### config.mk
export PLATFORM = ihp-sg13g2
export DESIGN_NAME = tm1638_serial_engine
export DESIGN_NICKNAME = d
export VERILOG_FILES = /design/src/rtl/tm1638_serial_engine.sv
export SDC_FILE = /design/constraint.sdc
export NUM_CORES = 1
export LEC_CHECK = 0
export CAP_MARGIN = 10
export CORE_MARGIN = 22
export CORE_UTILIZATION = 60
export CTS_CLUSTER_SIZE = 6
export DETAILED_ROUTE_END_ITERATION = 16
export DONT_BUFFER_PORTS = 1
export GPL_ROUTABILITY_DRIVEN = 0
export PLACE_DENSITY = 0.79
export SETUP_SLACK_MARGIN = 0.3
export SLEW_MARGIN = 30
export SYNTH_ARGS = -nofsm -noshare
export SYNTH_HDL_FRONTEND = slang
export SYNTH_SLANG_ARGS = --single-unit
### constraint.sdc
create_clock -name clk -period 1.82 [get_ports clk]
set_input_delay 0.364 -clock clk [delete_from_list [all_inputs] [get_ports clk]]
set_output_delay 0.364 -clock clk [all_outputs]
set_load 0.02 [all_outputs]
### src/rtl/tm1638_serial_engine.sv
// Bit-level TM1638 bus master: streams the segment/LED frame over STB/CLK/DIO and reads back
// the eight keys, repeating frame after frame for as long as it is out of reset.
module tm1638_serial_engine #(
    parameter int unsigned CLK_MHZ    = 25,
    parameter int unsigned SIO_KHZ    = 1000,
    parameter int unsigned BRIGHTNESS = 7
) (
    input  logic        clk,
    input  logic        rst_n,
    input  logic [63:0] seg_frame,
    input  logic [7:0]  led,
    output logic [7:0]  keys,
    output logic        keys_valid,
    output logic        frame_done,
    output logic        sio_clk,
    output logic        sio_stb,
    input  logic        sio_data_in,
    output logic        sio_data_out,
    output logic        sio_data_out_en
);

    localparam int unsigned HALF  = (CLK_MHZ * 1000) / (2 * SIO_KHZ);
    localparam int unsigned DIV_W = (HALF > 1) ? $clog2(HALF) : 1;

    localparam logic [7:0] CMD_MODE = 8'h40;
    localparam logic [7:0] CMD_ADDR = 8'hC0;
    localparam logic [7:0] CMD_DISP = 8'h88 | 8'(BRIGHTNESS & 32'd7);
    localparam logic [7:0] CMD_READ = 8'h42;

    generate
        if (HALF < 1) begin : g_half_chk
            $error("tm1638_serial_engine: serial half-period must be at least one clk cycle");
        end
    endgenerate

    typedef enum logic [2:0] {
        S_IDLE,
        S_W_MODE,
        S_W_DATA,
        S_W_DISP,
        S_R_CMD,
        S_TWAIT,
        S_R_KEYS,
        S_GAP
    } state_t;

    state_t           state, state_n;
    state_t           ret_state, ret_n;
    logic [DIV_W-1:0] div_cnt;
    logic             tick_c;
    logic [2:0]       bit_cnt, bit_n;
    logic [4:0]       byte_cnt, byte_n;
    logic             phase, phase_n;
    logic [1:0]       aux_cnt, aux_n;
    logic [63:0]      seg_sh, seg_sh_n;
    logic [7:0]       led_sh, led_sh_n;
    logic [7:0]       key_sh, key_sh_n;
    logic [7:0]       keys_n;
    logic             kv_n, fd_n;
    logic             sclk_n, stb_n, dout_n, oen_n;
    logic [2:0]       digit_c;
    logic [7:0]       tx_byte_c;
    logic             last_byte_c;

    // Half-period divider; every bus output moves only on tick_c.
    assign tick_c = (div_cnt == DIV_W'(HALF - 1));

    always_ff @(posedge clk) begin
        if (!rst_n) begin
            div_cnt <= '0;
        end else if (tick_c) begin
            div_cnt <= '0;
        end else begin
            div_cnt <= div_cnt + DIV_W'(1);
        end
    end

    // Byte being shifted out in the current write phase (data bytes alternate segment / LED).
    always_comb begin
        digit_c     = 3'((byte_cnt - 5'd1) >> 1);
        tx_byte_c   = CMD_MODE;
        last_byte_c = 1'b1;
        case (state)
            S_W_DATA: begin
                last_byte_c = (byte_cnt == 5'd16);
                if (byte_cnt == 5'd0) begin
                    tx_byte_c = CMD_ADDR;
                end else if (byte_cnt[0]) begin
                    tx_byte_c = seg_sh[{digit_c, 3'b000} +: 8];
                end else begin
                    tx_byte_c = {7'b0, led_sh[digit_c]};
                end
            end
            S_W_DISP: tx_byte_c = CMD_DISP;
            S_R_CMD:  tx_byte_c = CMD_READ;
            default:  tx_byte_c = CMD_MODE;
        endcase
    end

    always_ff @(posedge clk) begin
        if (!rst_n) begin
            state           <= S_IDLE;
            ret_state       <= S_IDLE;
            bit_cnt         <= '0;
            byte_cnt        <= '0;
            phase           <= 1'b0;
            aux_cnt         <= '0;
            seg_sh          <= '0;
            led_sh          <= '0;
            key_sh          <= '0;
            keys            <= '0;
            keys_valid      <= 1'b0;
            frame_done      <= 1'b0;
            sio_clk         <= 1'b1;
            sio_stb         <= 1'b1;
            sio_data_out    <= 1'b0;
            sio_data_out_en <= 1'b0;
        end else begin
            state           <= state_n;
            ret_state       <= ret_n;
            bit_cnt         <= bit_n;
            byte_cnt        <= byte_n;
            phase           <= phase_n;
            aux_cnt         <= aux_n;
            seg_sh          <= seg_sh_n;
            led_sh          <= led_sh_n;
            key_sh          <= key_sh_n;
            keys            <= keys_n;
            keys_valid      <= kv_n;
            frame_done      <= fd_n;
            sio_clk         <= sclk_n;
            sio_stb         <= stb_n;
            sio_data_out    <= dout_n;
            sio_data_out_en <= oen_n;
        end
    end

    // Frame sequencer: phase 0 = clock low + data setup, phase 1 = clock high (sample edge).
    always_comb begin
        state_n  = state;
        ret_n    = ret_state;
        bit_n    = bit_cnt;
        byte_n   = byte_cnt;
        phase_n  = phase;
        aux_n    = aux_cnt;
        seg_sh_n = seg_sh;
        led_sh_n = led_sh;
        key_sh_n = key_sh;
        keys_n   = keys;
        kv_n     = 1'b0;
        fd_n     = 1'b0;
        sclk_n   = sio_clk;
        stb_n    = sio_stb;
        dout_n   = sio_data_out;
        oen_n    = sio_data_out_en;

        if (tick_c) begin
            case (state)
                S_IDLE: begin
                    seg_sh_n = seg_frame;
                    led_sh_n = led;
                    stb_n    = 1'b0;
                    bit_n    = '0;
                    byte_n   = '0;
                    phase_n  = 1'b0;
                    state_n  = S_W_MODE;
                end
                S_W_MODE, S_W_DATA, S_W_DISP, S_R_CMD: begin
                    if (!phase) begin
                        sclk_n  = 1'b0;
                        dout_n  = tx_byte_c[bit_cnt];
                        oen_n   = 1'b1;
                        phase_n = 1'b1;
                    end else begin
                        sclk_n  = 1'b1;
                        phase_n = 1'b0;
                        bit_n   = bit_cnt + 3'd1;
                        if (bit_cnt == 3'd7) begin
                            byte_n = byte_cnt + 5'd1;
                            if (last_byte_c) begin
                                byte_n  = '0;
                                aux_n   = '0;
                                state_n = S_GAP;
                                case (state)
                                    S_W_MODE: ret_n   = S_W_DATA;
                                    S_W_DATA: ret_n   = S_W_DISP;
                                    S_W_DISP: ret_n   = S_R_CMD;
                                    default:  state_n = S_TWAIT;
                                endcase
                            end
                        end
                    end
                end
                S_TWAIT: begin
                    sclk_n = 1'b1;
                    oen_n  = 1'b0;
                    if (aux_cnt == 2'd1) begin
                        aux_n   = '0;
                        bit_n   = '0;
                        byte_n  = '0;
                        phase_n = 1'b0;
                        state_n = S_R_KEYS;
                    end else begin
                        aux_n = aux_cnt + 2'd1;
                    end
                end
                S_R_KEYS: begin
                    if (!phase) begin
                        sclk_n  = 1'b0;
                        phase_n = 1'b1;
                    end else begin
                        sclk_n  = 1'b1;
                        phase_n = 1'b0;
                        bit_n   = bit_cnt + 3'd1;
                        if (bit_cnt == 3'd0) key_sh_n[{byte_cnt[1:0], 1'b0}] = sio_data_in;
                        if (bit_cnt == 3'd4) key_sh_n[{byte_cnt[1:0], 1'b1}] = sio_data_in;
                        if (bit_cnt == 3'd7) begin
                            byte_n = byte_cnt + 5'd1;
                            if (byte_cnt == 5'd3) begin
                                byte_n  = '0;
                                aux_n   = '0;
                                ret_n   = S_IDLE;
                                state_n = S_GAP;
                            end
                        end
                    end
                end
                S_GAP: begin
                    // Tick 0 raises STB; STB falls again two ticks later (the IDLE tick ends a frame).
                    aux_n = aux_cnt + 2'd1;
                    if (aux_cnt == 2'd0) begin
                        stb_n = 1'b1;
                        if (ret_state == S_IDLE) begin
                            keys_n = key_sh;
                            kv_n   = 1'b1;
                        end
                    end else if (ret_state == S_IDLE) begin
                        aux_n   = '0;
                        fd_n    = 1'b1;
                        state_n = S_IDLE;
                    end else if (aux_cnt == 2'd2) begin
                        aux_n   = '0;
                        stb_n   = 1'b0;
                        bit_n   = '0;
                        byte_n  = '0;
                        phase_n = 1'b0;
                        state_n = ret_state;
                    end
                end
                default: state_n = S_IDLE;
            endcase
        end
    end

endmodule
* Yosys cells after proc, flatten, opt, wreduce, memory -nomap -nowiden *
Index checks and enable logic that the tools add are counted.

operators by class
  add/subtract/negate cells = 5
  magnitude comparators = 6
  equal/unequal tests = 30
  shift-type cells = 1
  muxes and demuxes = 80
  bitwise operators = 4
  reductions and logical operators = 31

operators with widths
  operator              number
  $shiftx A64 B7 Y8     1
  $mux W3               21
  $mux W8               7
  $mux W5               10
  $pmux W5 S5           1
  $pmux W8 S3           1
  $mux W2               11
  $ne A2 B2 Y1 const B  11
  $eq A3 B3 Y1 const B  6
  $reduce_and A9 Y1     2
  $bwmux W8             2
  $lt A3 B4 Y1 const B  4
  $pmux W3 S5           1
  $mux W1               14
  $pmux W3 S4           1
  $reduce_and A4 Y1     3
  $reduce_and A10 Y1    1
  $logic_not A3 Y1      3
  $ne A3 B3 Y1 const B  3
  $pmux W3 S3           1
  $reduce_and A3 Y1     3
  $pmux W2 S4           1
  $reduce_and A8 Y1     1
  $reduce_bool A2 Y1    4
  32 further kinds      44

storage, ports and cells
  flip-flop bits (word level) = 115
  input bits = 75
  output and inout bits = 14
  word-level logic and storage cells = 174

* Logic depth before layout (Yosys ltp) *
  depth in word-level cells = 11
  gate-level depth with buffers = 11
  mapped depth without buffers = 7

* Worst setup path after synthesis *
Ideal clock, no wire load.

  path kind = reg2reg
  start = register byte_cnt[1]
  end = register aux_cnt[0]
  setup time = 120 ps
  arrival time = 1,294 ps
  data required time = 1,700 ps
  path slack = 406 ps
  cell stages (with the launch flop) = 10
  path buffers = 2
  period minus slack after synthesis = 1,414 ps
  cells stage by stage = dfrbpq_1 buf_16 nor4_2 a21oi_2 a221oi_1 buf_4 nor2b_2 nand3_1 mux2_1 nor2_2

between the ends
  longest elaborated chain between the ends = 4
  elaborated cells between the ends (all ways) = 6
  those cells by class = 4 x eq/ne; 1 x mux; 1 x reduce/logical

RTL lines
  what                                    line  RTL
  from (decl)                             52    logic [4:0] byte_cnt, byte_n;
  from (signal assigned)                  122   byte_cnt <= byte_n;
  $eq A5 B5 Y1                            85    last_byte_c = (byte_cnt == 5'd16);
  $mux W1                                 83    case (state)
  $ne A2 B2 Y1 (no source line)           n/a
  $reduce_and A8 Y1 (no source line) (*)  n/a
  to (signal assigned)                    124   aux_cnt <= aux_n;
  to (decl)                               54    logic [1:0] aux_cnt, aux_n;

Every way passes the cells marked *; elsewhere a longest branch is shown, timed or not.
A chain may end at the register's enable or synchronous reset.

* Final worst setup path *
  start = register byte_cnt[1]
  end = register sio_data_out

between the ends
  longest elaborated chain between the ends = 8
  elaborated cells between the ends (all ways) = 10
  those cells by class = 1 x add/sub; 1 x shift; 7 x mux; 1 x reduce/logical

RTL lines
  what                                                                   line  RTL
  parallel branches: the longest is 4 deep, another holds $sub A4 B1 Y4  n/a
  $mux W8 (*)                                                            86    if (byte_cnt == 5'd0) begin
  $pmux W8 S3 (*)                                                        83
  $bmux W1 S3 (*)                                                        171   dout_n = tx_byte_c[bit_cnt];
  $mux W1 (not written as such) (*)                                      171
  to (signal assigned)                                                   133   sio_data_out <= dout_n;
  to (decl)                                                              18    output logic sio_data_out,

Mark *: on every way between the ends. The select of a mux whose other input is x is not followed.

==> flow_summary.ini <==
[setup_path]
path_depth = 9
crit_family = simple AND/OR/NAND/NOR gates
startpoint_type = register
path_max_fanout = 8
r2r_cells = 9
path_buf_inv = 2
cp-startpoint = byte_cnt[1]
cp.arrival_ps = 1680
worstPathRequired_ps = 2040
regToRegEndpoint = sio_data_out
reg2reg_slack_ps = 360
max_stage_delay_ps = 210
worstPathCellList = buf_2 -> buf_2 -> nor3_2 -> nand3_1 -> a21oi_1 -> a221oi_1 -> a221oi_1 -> nand4_1 -> a22oi_1
critical_path_class = reg -> reg
reg2reg_from = byte_cnt[1]
slowest_stage = dfrbpq_2
endpoint_kind = register

[floorplanning]
die_y_um = 184
taps = 0
core_area_mm2 = 0.0190
rows = 36
die_x_um = 184
start_util = 0.620
dieArea_mm2 = 0.0339
ioPinCount = 89

[global_route]
grt_pass1_wl_um = 40300
grt_pass1_vias = 5882
grt_max_degree = 21
track_usage = 0.105
antenna_found_initial = 0
gr-total-overflow = 0

[sta]
drv_fanout = 1
fmax_mhz = 686
slew_headroom = 0.888
worst_pin_slew_ps = 281
drv_slew = 0
post-route-period-util = 0.802
setup_violations = 0
hold_viol = 0
fin_crit_ps = 1460
holdWs_ps = 89.5
finClkSkew_ps = 14.1
worst_slack_ps = 361
rsz0062_at_grt = yes
final.setup.tns_ps = 0

[synth]
synthCells = 768
synthFlopType = dfrbpq_1
synth-xor-area-share = 0.00616
synth_comb_area_leader = simple AND/OR/NAND/NOR gates
synth.mux.area_fraction = 0.0437
seq_area_frac_synth = 0.478
avgSynthCellArea_um2 = 15.3
syn_area_mm2 = 0.0118
yosys_warnings = 1
synth-compound-area-share = 0.156
synth_cell_types = 35
ys_seq_elements = 115
synth-simple-area-share = 0.257

[drt]
drt_iter0_drc = 377
vias = 6066
wirelength_um = 26400
wl_per_cell_um = 26.8
ant_nets = 0
drc = 0
first_pass_iters = 5
routed_via_density = 6.17

[min_path]
min_path_type = in -> reg
hold_depth = 1
hp-start = rst_n
worstHoldEndpoint = keys[0]

[pwr]
peakVddDrop_mv = 10.1
power_density_mw_per_mm2 = 492
p_leak_nw = 380
p_total_mw = 7.13

[cts]
htree_levels = 5
numCtsBuffers = 49
clock_sink_count = 115
clk_latency_ps = 370
root_buffer = buf_8
cts_buffer_depth = 3
clk_pin_slew_worst_paths_ps = 20
cts_tree = done

[finish]
final_nets = 1047
syn_to_final_growth_pct = 22.8
stdcell_count = 983
design_area_mm2 = 0.0145
drive_gt1_frac = 0.0997
fillerInstances = 786
post-route-util = 0.762
diodes = 0

[place]
pre_cts_ws_ps = 231
hpwl_um = 20200
placed_area_mm2 = 0.0127
port_buffers = 0
dp.cells = 906

[run]
drv_cap = 0

[run_status]
status = finished with violations
violations = fanout limit
[state kept, by name (all words and copies together) (netlist names)]
| name | cells |
|---|---|
| frame_done | 1 |
| byte_cnt | 5 |
| sio_data_out_en | 1 |
| state | 3 |
| sio_data_out | 1 |
| phase | 1 |
| keys | 8 |
| aux_cnt | 2 |
| sio_clk | 1 |
| bit_cnt | 3 |
| key_sh | 8 |
| div_cnt | 4 |
| seg_sh | 64 |
| keys_valid | 1 |
| sio_stb | 1 |
| ret_state | 3 |
| led_sh | 8 |
[worst reg2reg max path: cells and delay by family, from the launching register on]
family | cells | stage delay, ps
AO/OA/AOI/OAI | 4 | 430
AND/OR/NAND/NOR | 3 | 440
flip-flops | 1 | 210
buffers and inverters | 2 | 240
[cell families after synthesis]
family,count (synthesis)
simple gates,352
other cells,1
compound gates,190
xor+xnor,5
flops,115
mux,24
buf+inv,81
[cell usage in the layout (no fill, tap or decap), types with 4 or more instances in the layout]
cell type | synthesis | routed
nor2_2 | 1 | 4
nand3b_1 | 5 | 5
or2_1 | 4 | 4
buf_8 | 2 | 33
nand2_2 | 1 | 5
dfrbpq_1 | 115 | 110
mux4_1 | 4 | 4
a22oi_1 | 10 | 10
inv_1 | 14 | 25
nand2b_1 | 83 | 83
nor3_1 | 16 | 13
nor2b_1 | 21 | 21
buf_4 | 3 | 5
nand3_1 | 23 | 23
nand2_1 | 114 | 110
buf_16 | 1 | 16
or3_1 | 6 | 6
tiehi | 1 | 115
o21ai_1 | 47 | 47
nor3_2 | 2 | 5
and2_1 | 32 | 30
a21oi_1 | 113 | 113
dfrbpq_2 | 0 | 5
a21o_1 | 5 | 4
nor2_1 | 31 | 28
nand4_1 | 8 | 8
a221oi_1 | 14 | 14
mux2_1 | 20 | 20
buf_2 | 19 | 17
buf_1 | 42 | 84
[how the worst max path moves through the flow]
stage | slack, ps | end
floorplan | 410 | aux_cnt[0]
global placement | 290 | sio_data_out
detailed placement | 230 | sio_data_out
CTS | 310 | sio_data_out
global route | 280 | seg_sh[37]
finish | 360 | sio_data_out
[area by class of cell]
class	instances	area, um^2	share of cell area
multi-input cells	571	5510	0.380
clock buffers	49	1500	0.104
inverters	14	79.8	0.00552
tie cells	115	835	0.0577
repair buffers	106	836	0.0578
flip-flops and latches	115	5640	0.390
clock inverters	13	70.8	0.00489
[synthesized netlist by cell type (3+ instances only)]
| library cell | instances | area [um^2] |
|---|---|---|
| o21ai_1 | 47 | 426 |
| nor2_1 | 31 | 225 |
| xnor2_1 | 3 | 43.5 |
| nand3b_1 | 5 | 63.5 |
| a21oi_1 | 113 | 1030 |
| buf_1 | 42 | 305 |
| a221oi_1 | 14 | 203 |
| or3_1 | 6 | 76.2 |
| and2_1 | 32 | 290 |
| nor3_1 | 16 | 145 |
| dfrbpq_1 | 115 | 5630 |
| nand4_1 | 8 | 87.1 |
| mux4_1 | 4 | 152 |
| a21o_1 | 5 | 63.5 |
| nand3_1 | 23 | 209 |
| nor4_1 | 3 | 32.7 |
| nor2b_1 | 21 | 191 |
| buf_4 | 3 | 43.5 |
| or2_1 | 4 | 36.3 |
| nand2b_1 | 83 | 753 |
| buf_2 | 19 | 172 |
| nand2_1 | 114 | 827 |
| mux2_1 | 20 | 363 |
| inv_1 | 14 | 76.2 |
| a22oi_1 | 10 | 108 |
[timing repair]
item	CTS	global route
cloned	0	0
pin swaps	2	7
setup buffers	4	11
hold endpoints to repair	0	0
endpoints found under the setup margin	19	38
hold buffers	0	0
gates resized for setup	10	32
[power by group]
group	total (mW)	switching, mW	internal [mW]
sequential	3.43	0.00387	3.43
clock	3.63	1.01	2.62
combinational	0.0636	0.0542	0.00929
[per-layer routing]
metal,wire (um),vias to the layer above,part of all wire,global-route usage
Metal1,-,3019,-,-
Metal2,13600,2711,0.52,0.276
Metal3,10500,329,0.40,0.148
Metal4,2270,7,0.086,0.0113
Metal5,36,-,0.0014,0
No activity file was read; power rests on OpenSTA's default activity.
